[config.mk]
export PLATFORM = ihp-sg13g2
export DESIGN_NAME = tdc_meas_ctrl
export DESIGN_NICKNAME = d
export VERILOG_FILES = /design/src/rtl/tdc_meas_ctrl.sv
export SDC_FILE = /design/constraint.sdc
export NUM_CORES = 1
export LEC_CHECK = 0
export BUFFER_PORTS_ARGS = -buffer_cell sg13g2_buf_2
export CAP_MARGIN = 20
export CELL_PAD_IN_SITES_DETAIL_PLACEMENT = 1
export CELL_PAD_IN_SITES_GLOBAL_PLACEMENT = 1
export CORE_UTILIZATION = 40
export DETAILED_ROUTE_END_ITERATION = 16
export MAX_ROUTING_LAYER = Metal4
export PLACE_DENSITY = 0.75
export SLEW_MARGIN = 30
export SYNTH_ARGS = -nofsm -noshare
export SYNTH_HDL_FRONTEND = slang
export SYNTH_SLANG_ARGS = --single-unit
[constraint.sdc]
create_clock -name clk -period 1.1 [get_ports clk]
set_input_delay 0.165 -clock clk [delete_from_list [all_inputs] [get_ports clk]]
set_output_delay 0.165 -clock clk [all_outputs]
set_load 0.1 [all_outputs]
[src/rtl/tdc_meas_ctrl.sv]
// rtl/tdc_meas_ctrl.sv - measurement sequencer for the multistep ring-oscillator TDC
// Clears/arms the TDC, counts coarse cycles until hit or timeout, settles, captures fine code.
module tdc_meas_ctrl #(
  parameter int CODE_W     = 6,
  parameter int CNT_W      = 8,
  parameter int ARM_CYC    = 2,
  parameter int SETTLE_CYC = 4,
  parameter int TIMEOUT    = 64
) (
  input  logic              clk,
  input  logic              rst,
  input  logic              meas_req,
  output logic              meas_busy,
  input  logic              hit,
  output logic              tdc_start,
  output logic              tdc_stop,
  input  logic [CODE_W-1:0] tdc_code,
  output logic              res_valid,
  input  logic              res_ready,
  output logic [CODE_W-1:0] res_code,
  output logic [CNT_W-1:0]  res_coarse,
  output logic              res_timeout
);

  localparam int PH_MAX = (ARM_CYC > SETTLE_CYC) ? ARM_CYC : SETTLE_CYC;
  localparam int PH_W   = $clog2(PH_MAX + 1);

  typedef enum logic [2:0] {
    IDLE    = 3'd0,
    ARM     = 3'd1,
    RUN     = 3'd2,
    SETTLE  = 3'd3,
    CAPTURE = 3'd4,
    OUT     = 3'd5
  } state_t;

  state_t            state, state_nxt;
  logic [PH_W-1:0]   phase;
  logic [CNT_W-1:0]  cnt;
  logic [CNT_W-1:0]  lat_coarse;
  logic              lat_to;

  always_ff @(posedge clk) begin
    if (rst) state <= IDLE;
    else     state <= state_nxt;
  end

  always_comb begin
    state_nxt = state;
    case (state)
      IDLE:    if (meas_req) state_nxt = ARM;
      ARM:     if (phase == PH_W'(ARM_CYC - 1)) state_nxt = RUN;
      RUN:     if (hit || (cnt == CNT_W'(TIMEOUT - 1))) state_nxt = SETTLE;
      SETTLE:  if (phase == PH_W'(SETTLE_CYC - 1)) state_nxt = CAPTURE;
      CAPTURE: state_nxt = OUT;
      OUT:     if (res_ready) state_nxt = IDLE;
      default: state_nxt = IDLE;
    endcase
  end

  // Outputs are decoded from the next state so they change on the same edge as the state.
  always_ff @(posedge clk) begin
    if (rst) begin
      meas_busy <= 1'b0;
      tdc_start <= 1'b0;
      tdc_stop  <= 1'b0;
      res_valid <= 1'b0;
    end else begin
      meas_busy <= (state_nxt != IDLE);
      tdc_start <= (state_nxt == RUN) || (state_nxt == SETTLE) || (state_nxt == CAPTURE);
      tdc_stop  <= (state_nxt == SETTLE) || (state_nxt == CAPTURE);
      res_valid <= (state_nxt == OUT);
    end
  end

  always_ff @(posedge clk) begin
    if (rst) begin
      phase       <= '0;
      cnt         <= '0;
      lat_coarse  <= '0;
      lat_to      <= 1'b0;
      res_code    <= '0;
      res_coarse  <= '0;
      res_timeout <= 1'b0;
    end else begin
      case (state)
        IDLE: phase <= '0;
        ARM: begin
          phase <= phase + 1'b1;
          cnt   <= '0;
        end
        RUN: begin
          // A hit on the last RUN cycle still counts as a hit, not a timeout.
          if (state_nxt == SETTLE) begin
            lat_coarse <= cnt;
            lat_to     <= ~hit;
            phase      <= '0;
          end else begin
            cnt <= cnt + 1'b1;
          end
        end
        SETTLE: phase <= phase + 1'b1;
        CAPTURE: begin
          res_code    <= tdc_code;
          res_coarse  <= lat_coarse;
          res_timeout <= lat_to;
        end
        default: ;
      endcase
    end
  end

endmodule

==> Word-level counts from Yosys, hierarchy flattened <==
Index checks and enable logic that the tools add are counted.
{ "op_classes": {"addsub": 2, "n_eq_ne": 14, "muxes": 10, "bitwise_logic": 1, "n_reduce_logical": 12} }
{ "ops": {"columns": ["operator", "n"], "rows": [
  ["$mux 3", 6],
  ["$pmux 3 s6", 1],
  ["$pmux 8 s2", 1],
  ["$eq 3x2->1 const B", 5],
  ["$eq 3x3->1 const B", 4],
  ["$pmux 3 s3", 1],
  ["$add 8x1->8 const B", 1],
  ["$eq 8x6->1 const B", 1],
  ["$mux 8", 1],
  ["$eq 3x1->1 const B", 2],
  ["$reduce_and 2->1", 3],
  ["$reduce_bool 3->1", 2],
  ["$logic_or 1x1->1", 4],
  ["$ne 2x2->1 const B", 2],
  ["$add 3x1->3 const B", 1],
  ["$logic_not 3->1", 1],
  ["$reduce_bool 2->1", 1],
  ["$reduce_or 2->1", 1],
  ["$not 1->1", 1]
]} }
{ "word_totals": {"reg_bits": 42, "input_bits": 11, "output_inout_bits": 19, "wordCells": 51} }

==> Longest topological paths before layout <==
Gate-level depths: netlist of run 1.
{ "depth": {"depth_word": 7, "depth_mapped": 7, "depth_no_buf": 5} }

==> Worst setup path after synthesis of run 1 <==
OpenSTA, ideal clock, no wires.
{ "synth_path": {"kind": "register -> register", "startpoint": "reg cnt[0]", "endpoint": "reg lat_to", "setup_time_ns": 0.138, "arrival_ns": 1.036, "required_ns": 0.962, "slack_ns": -0.074, "path_stages_with_launch": 6, "path_buffers": 1, "period_less_slack_ns": 1.174, "cell_sequence": "dfrbpq_1 and4_1 nand4_1 a21o_1 buf_4 a221oi_1"} }
{ "synth_via": {"elab_chain_len": 6} }
{ "synth_rtl": {"columns": ["item", "line_no", "text"], "rows": [
  ["start, declared", "39", "logic [CNT_W-1:0] cnt;"],
  ["start signal, assigned", "99", "cnt <= cnt + 1'b1;"],
  ["$eq 8x6->1", "53", "RUN: if (hit || (cnt == CNT_W'(TIMEOUT - 1))) state_nxt = SETTLE;"],
  ["$logic_or 1x1->1", "53", null],
  ["$mux 3", "53", null],
  ["$pmux 3 s6", "50", "case (state)"],
  ["$eq 3x2->1", "94", "if (state_nxt == SETTLE) begin"],
  ["$reduce_and 2->1 (no source line)", null, null],
  ["end signal, assigned", "96", "lat_to <= ~hit;"],
  ["end, declared", "41", "logic lat_to;"]
]} }
Every way passes these cells.
A chain may end at the register's enable or synchronous reset.

==> Worst setup path after layout of run 1 <==
{ "layout_path": {"startpoint": "reg cnt[3]", "endpoint": "reg lat_coarse[1]"} }
{ "layout_via": {"elab_chain_len": 6} }
{ "layout_rtl": {"columns": ["item", "line_no", "text"], "rows": [
  ["$eq 8x6->1", "53", null],
  ["$logic_or 1x1->1", "53", null],
  ["$mux 3", "53", null],
  ["$pmux 3 s6", "50", null],
  ["$eq 3x2->1", "94", null],
  ["$reduce_and 2->1 (no source line)", null, null],
  ["end signal, assigned", "95", "lat_coarse <= cnt;"],
  ["end, declared", "40", "logic [CNT_W-1:0] lat_coarse;"]
]} }
Every way passes these cells.

==> results of run 1 <==
==> kinds of logic after synthesis <==
kind of cell	share of synthesized area
DFF	0.5809
AOI/OAI and AO/OA	0.1562
buffers and inverters	0.03791
other	0.002049
and+or+nand+nor	0.2229
==> path summary, 6_finish.rpt <==
path                              start                         end  cells after the start
max reg2reg         cnt[3]$_SDFFE_PP0P_  lat_coarse[1]$_SDFFE_PP0P_                      7
max                 cnt[3]$_SDFFE_PP0P_  lat_coarse[1]$_SDFFE_PP0P_                      7
min                                 rst         cnt[1]$_SDFFE_PP0P_                      2
min reg2reg  lat_coarse[0]$_SDFFE_PP0P_  res_coarse[0]$_SDFFE_PP0P_                      2
==> state kept, by name (all words and copies together) (netlist names) <==
signal	cells
cnt	8
lat_coarse	8
res_coarse	8
res_code	6
phase	3
state	3
lat_to	1
meas_busy	1
res_timeout	1
res_valid	1
tdc_start	1
tdc_stop	1
==> worst register-to-register path, stage delays in order, from the launching register on <==
cell and delay (ns):
dfrbpq_2 0.19, and4_1 0.17, nand4_1 0.13, buf_2 0.13
a21oi_2 0.10, buf_2 0.12, nand2_1 0.07, a21oi_1 0.06
==> what timing repair did <==
| item | 4_1_cts | 5_1_grt |
|---|---|---|
| pin swaps | 2 | 4 |
| setup buffers | 5 | 5 |
| resized for setup | 1 | 9 |
| setup endpoints to repair | 12 | 19 |
==> report_power, final <==
group,internal [W],switching (W),total (W)
combinational,0.0000771,0.000150,0.000227
clock,0.000327,0.000357,0.000684
sequential,0.00209,0.0000121,0.00211
==> per-layer routing <==
layer | global-route usage | wire length, um
Metal2 | 0.1560 | 3758
Metal3 | 0.08836 | 2772
Metal4 | 0 | 44
Metal5 | - | 0
==> stage by stage <==
stage	hold slack, ns	TNS, ns
2_1_floorplan	0.2513	-0.0004472
3_3_place_gp	0.2808	0
3_5_place_dp	0.2857	-0.08853
4_1_cts	0.09261	0
5_1_grt	0.08305	-1.609
6_report	0.09970	-0.004024
==> area by class of cell <==
cell class / instances / area share
clock buffer: 10 / 0.03021
timing repair buffer: 71 / 0.1324
inverter: 7 / 0.008347
multi-input combinational: 155 / 0.3029
sequential: 42 / 0.4523
clock inverter: 6 / 0.007154
tie: 42 / 0.06677
==> synthesized netlist by cell type <==
master,number
buf_4,1
nand2_1,52
a21o_1,2
a22oi_1,1
a221oi_1,3
dfrbpq_1,42
or2_1,2
nand4_1,3
a21oi_1,40
inv_1,7
o21ai_1,9
nand3_1,3
nor2_1,17
nor2b_1,2
nand2b_1,2
nor3_1,9
tiehi,1
buf_2,1
and2_1,3
a21oi_2,2
and4_1,1
nand3b_1,3
buf_1,10
and3_1,1
==> layout by cell type, fill, tap and decap left out <==
master	count
nand2_2	2
a21oi_2	4
and4_1	1
nand2b_2	1
nor2_1	17
or2_1	2
buf_1	34
nand2_1	50
and2_2	1
dfrbpq_1	38
nor3_2	2
dfrbpq_2	4
nand4_1	3
and3_1	1
buf_2	36
nor3_1	7
inv_1	13
buf_4	10
nand3_1	3
and2_1	2
nand2b_1	1
a21oi_1	38
buf_8	1
a21o_1	2
a22oi_1	1
nor2b_1	2
nand3b_1	3
a221oi_1	3
o21ai_1	9
tiehi	42
==> flow_summary.json, run 1 <==
{
  "fin_cells": 333,
  "via_per_inst": 5.105,
  "die_w_um": 129.1,
  "drv_fanout": 0,
  "place_ws_ns": -0.02796,
  "slew_headroom": 0.9119,
  "max_freq_mhz": 906.6,
  "synth_top_area_frac": 0.5809,
  "drt_first_pass_iters": 4,
  "ys_seq_area_frac": 0.5809,
  "cts_max_path_buffers": 2,
  "min_path_type": "in2reg",
  "floorplan.die_area_mm2": 0.01667,
  "wl_um": 6575,
  "syn-instance-count": 217,
  "multiInputGateArea_mm2": 0.001383,
  "cp_cell_sequence": "and4_1, nand4_1, buf_2, a21oi_2, buf_2, nand2_1, a21oi_1",
  "synth_seq_cells": 42,
  "setup_viol": 2,
  "critPathSlowestCell": "dfrbpq_2",
  "initial_core_util": 0.4171,
  "diodes": 0,
  "maxCapViolCount": 0,
  "worstSetupPathType": "reg2reg",
  "antenna_found_initial": 0,
  "post-route-period-util": 1.003,
  "place_area_mm2": 0.004271,
  "grt_use_total": 0.08210,
  "cts.clk_slew.worst_paths_ns": 0.05,
  "cp_top_family": "simple AND/OR/NAND/NOR gates",
  "grt_pass1_vias": 1859,
  "areaGrowthSynthToFinish_pct": 28.89,
  "cts.root.buffer_cell": "buf_4",
  "num-nets-final": 339,
  "fin_util": 0.5376,
  "rrSetupSlack_ns": -0.003,
  "cp.required_ns": 1.20,
  "numClockSinks": 42,
  "drive_gt1_frac": 0.1832,
  "stdcell_area_mm2": 0.004565,
  "arrival_ns": 1.20,
  "p_total_w": 0.003017,
  "grt_max_degree": 9,
  "avgSynthCellArea_um2": 16.32,
  "drtIter0Drc": 53,
  "power.density_cell_area_mw_per_mm2": 660.9,
  "outcome": "finished with violations",
  "drc": 0,
  "place_hpwl_um": 5008,
  "max_slew.worst_pin.slew_ns": 0.2210,
  "numPortBuffers": 29,
  "yosysWarnings": 1,
  "wl_per_cell_um": 19.74,
  "holdBufCountCts": 0,
  "cp_max_fo": 4,
  "p_leak_nw": 228.9,
  "cp_common_cell": "buf_2",
  "cp-end-kind": "flop",
  "yosysTopAreaCell": "dfrbpq_1",
  "ys_types": 24,
  "fin_crit_ns": 1.103,
  "globalplace.congestion": 0.5476,
  "core_mm2": 0.008491,
  "grt_first_pass_wirelength_um": 10810,
  "setup_ws_ns": -0.002997,
  "tap_cells": 0,
  "rsz0062_at_grt": "yes",
  "clk_latency_ns": 0.23,
  "placedCellCount": 307,
  "rows": 24,
  "violations": "setup timing",
  "h-tree-depth": 3,
  "vias": 1700,
  "n_fill_cell": 610,
  "ys_top_cells_by_area": "dfrbpq_1 (58%), nand2_1 (11%), a21oi_1 (10%)",
  "top_level_ports": 30,
  "hold_viol_final": 0,
  "cts_buffers": 9,
  "grt_overflow": 0,
  "slowest_delay_ns": 0.19,
  "die_y_um": 129.1,
  "fin_skew_ns": 0.005238,
  "ir_drop_uv": 4303,
  "cts_tree": "done",
  "critical_path_buf_inv_count": 2,
  "ant_nets": 0,
  "seqCellArea_mm2": 0.002065,
  "crit_path_start_kind": "flop",
  "syn_area_mm2": 0.003542,
  "slew_viol_final": 0
}
Power figures use the tool's default switching activity.
==> run 2, diff against run 1 <==
SKIP_CTS_REPAIR_TIMING = 1   (was unset)
==> flow_summary.json, run 2 (synthesized netlist as in run 1, its figures left out) <==
{
  "drc": 0,
  "final_common_cell": "nand2_1",
  "cp-end-kind": "flop",
  "regToRegEndpoint": "lat_coarse[2]$_SDFFE_PP0P_",
  "p_total_w": 0.003030,
  "die_y_um": 129.1,
  "min_path_type": "in2reg",
  "p_leak_nw": 228.8,
  "crit_path_start_kind": "flop",
  "wl_per_cell_um": 20.11,
  "drtIter0Drc": 42,
  "cp-endpoint": "lat_coarse[2]$_SDFFE_PP0P_",
  "place_ws_ns": -0.02796,
  "initial_core_util": 0.4171,
  "grt_pass1_vias": 1839,
  "cts.root.buffer_cell": "buf_4",
  "cts_buffers": 9,
  "drive_gt1_frac": 0.1964,
  "wl_um": 6655,
  "grt_first_pass_wirelength_um": 10700,
  "arrival_ns": 1.20,
  "die_w_um": 129.1,
  "h-tree-depth": 3,
  "grt_use_total": 0.08132,
  "grt_overflow": 0,
  "drv_fanout": 0,
  "slew_headroom": 0.9119,
  "rrSetupSlack_ns": 0.0002,
  "grt_max_degree": 9,
  "crit_start": "cnt[0]$_SDFFE_PP0P_",
  "numClockSinks": 42,
  "clk_latency_ns": 0.23,
  "power.density_cell_area_mw_per_mm2": 659.5,
  "max_freq_mhz": 909.2,
  "final_cell_mix": "nand2_1 (47), tiehi (42), dfrbpq_1 (37)",
  "rows": 24,
  "tap_cells": 0,
  "cp_max_fo": 4,
  "cp.required_ns": 1.20,
  "top_level_ports": 30,
  "vias": 1703,
  "cts_max_path_buffers": 2,
  "setup_ws_ns": 0.0001551,
  "hold-path-cell-count": 2,
  "setup_viol": 0,
  "diodes": 0,
  "areaGrowthSynthToFinish_pct": 29.71,
  "cts_tree": "done",
  "slew_viol_final": 0,
  "drt_first_pass_iters": 4,
  "ir_drop_uv": 4343,
  "rsz0062_at_grt": "yes",
  "cts.clk_slew.worst_paths_ns": 0.05,
  "top_regs": "cnt: 8 flops, lat_coarse: 8 flops, res_coarse: 8 flops",
  "post-route-period-util": 0.9999,
  "maxCapViolCount": 0,
  "num-nets-final": 337,
  "hold_viol_final": 0,
  "finalSetupTns_ns": 0,
  "core_mm2": 0.008491,
  "antenna_found_initial": 0,
  "floorplan.die_area_mm2": 0.01667,
  "outcome": "complete, no violations",
  "r2r_start": "cnt[0]$_SDFFE_PP0P_",
  "fin_crit_ns": 1.100,
  "place_hpwl_um": 5008,
  "worstSetupPathType": "reg2reg",
  "fin_skew_ns": 0.006759,
  "globalplace.congestion": 0.5476,
  "n_fill_cell": 605,
  "ff2ff_path_depth": 7,
  "ant_nets": 0,
  "numPortBuffers": 29,
  "max_slew.worst_pin.slew_ns": 0.2210,
  "via_per_inst": 5.145
}
[run 2: changes by cell type in the layout (fill, tap and decap cells not counted)]
| cell | previous run | this run |
|---|---|---|
| dfrbpq_1 | 38 | 37 |
| buf_1 | 34 | 33 |
| a21oi_2 | 4 | 6 |
| dfrbpq_2 | 4 | 5 |
| a21oi_1 | 38 | 36 |
| nand2_2 | 2 | 5 |
| nor3_2 | 2 | 1 |
| buf_8 | 1 | 3 |
| nor3_1 | 7 | 8 |
| buf_2 | 36 | 33 |
| nand2_1 | 50 | 47 |
[run 2: layer usage]
layer / share of wire / track usage / routed length (um)
Metal2: 0.58 / 0.1534 / 3849
Metal3: 0.41 / 0.08836 / 2752
Metal4: 0.0080 / 0 / 53
Metal5: 0 / - / 0
[run 2: critical path, stage by stage, from the launching register on]
cell	delay [ns]
dfrbpq_2	0.19
and4_1	0.16
nand4_1	0.13
buf_2	0.13
a21oi_2	0.12
buf_2	0.12
nand2_2	0.06
a21oi_2	0.07
[run 2: worst min path at each step]
stage | start | end | slack, ns
2_1_floorplan | hit | lat_to$_SDFFE_PP0P_ | 0.25
3_3_place_gp | lat_to$_SDFFE_PP0P_ | res_timeout$_SDFFE_PP0P_ | 0.28
3_5_place_dp | lat_coarse[6]$_SDFFE_PP0P_ | res_coarse[6]$_SDFFE_PP0P_ | 0.29
4_1_cts | rst | cnt[1]$_SDFFE_PP0P_ | 0.09
5_1_grt | rst | cnt[1]$_SDFFE_PP0P_ | 0.08
6_report | rst | cnt[1]$_SDFFE_PP0P_ | 0.11
[run 2: cell type report]
| class | instances | area, um2 | area share |
|---|---|---|---|
| multi-input combinational | 155 | 1397 | 0.3041 |
| tie | 42 | 304.8 | 0.06635 |
| sequential | 42 | 2067 | 0.4498 |
| inverter | 7 | 38.10 | 0.008294 |
| clock inverter | 6 | 32.66 | 0.007109 |
| timing repair buffer | 69 | 616.9 | 0.1343 |
| clock buffer | 10 | 137.9 | 0.03002 |
[run 2: report_power, final]
| part | switching, W | total, W | internal [W] |
|---|---|---|---|
| Sequential | 0.0000110 | 0.00211 | 0.00210 |
| Clock | 0.000359 | 0.000686 | 0.000327 |
| Combinational | 0.000153 | 0.000237 | 0.0000842 |
[run 2: per-stage QoR]
| step | utilization | hold slack [ns] | std cells | cell area, um2 |
|---|---|---|---|---|
| floorplan | - | 0.2513 | 258 | 3854 |
| global placement | 0.5030 | 0.2808 | 307 | 4271 |
| detailed placement | 0.5030 | 0.2857 | 307 | 4271 |
| CTS | 0.5231 | 0.09261 | 323 | 4442 |
| global route | 0.5410 | 0.08366 | 331 | 4594 |
| finish | 0.5410 | 0.1063 | 331 | 4594 |
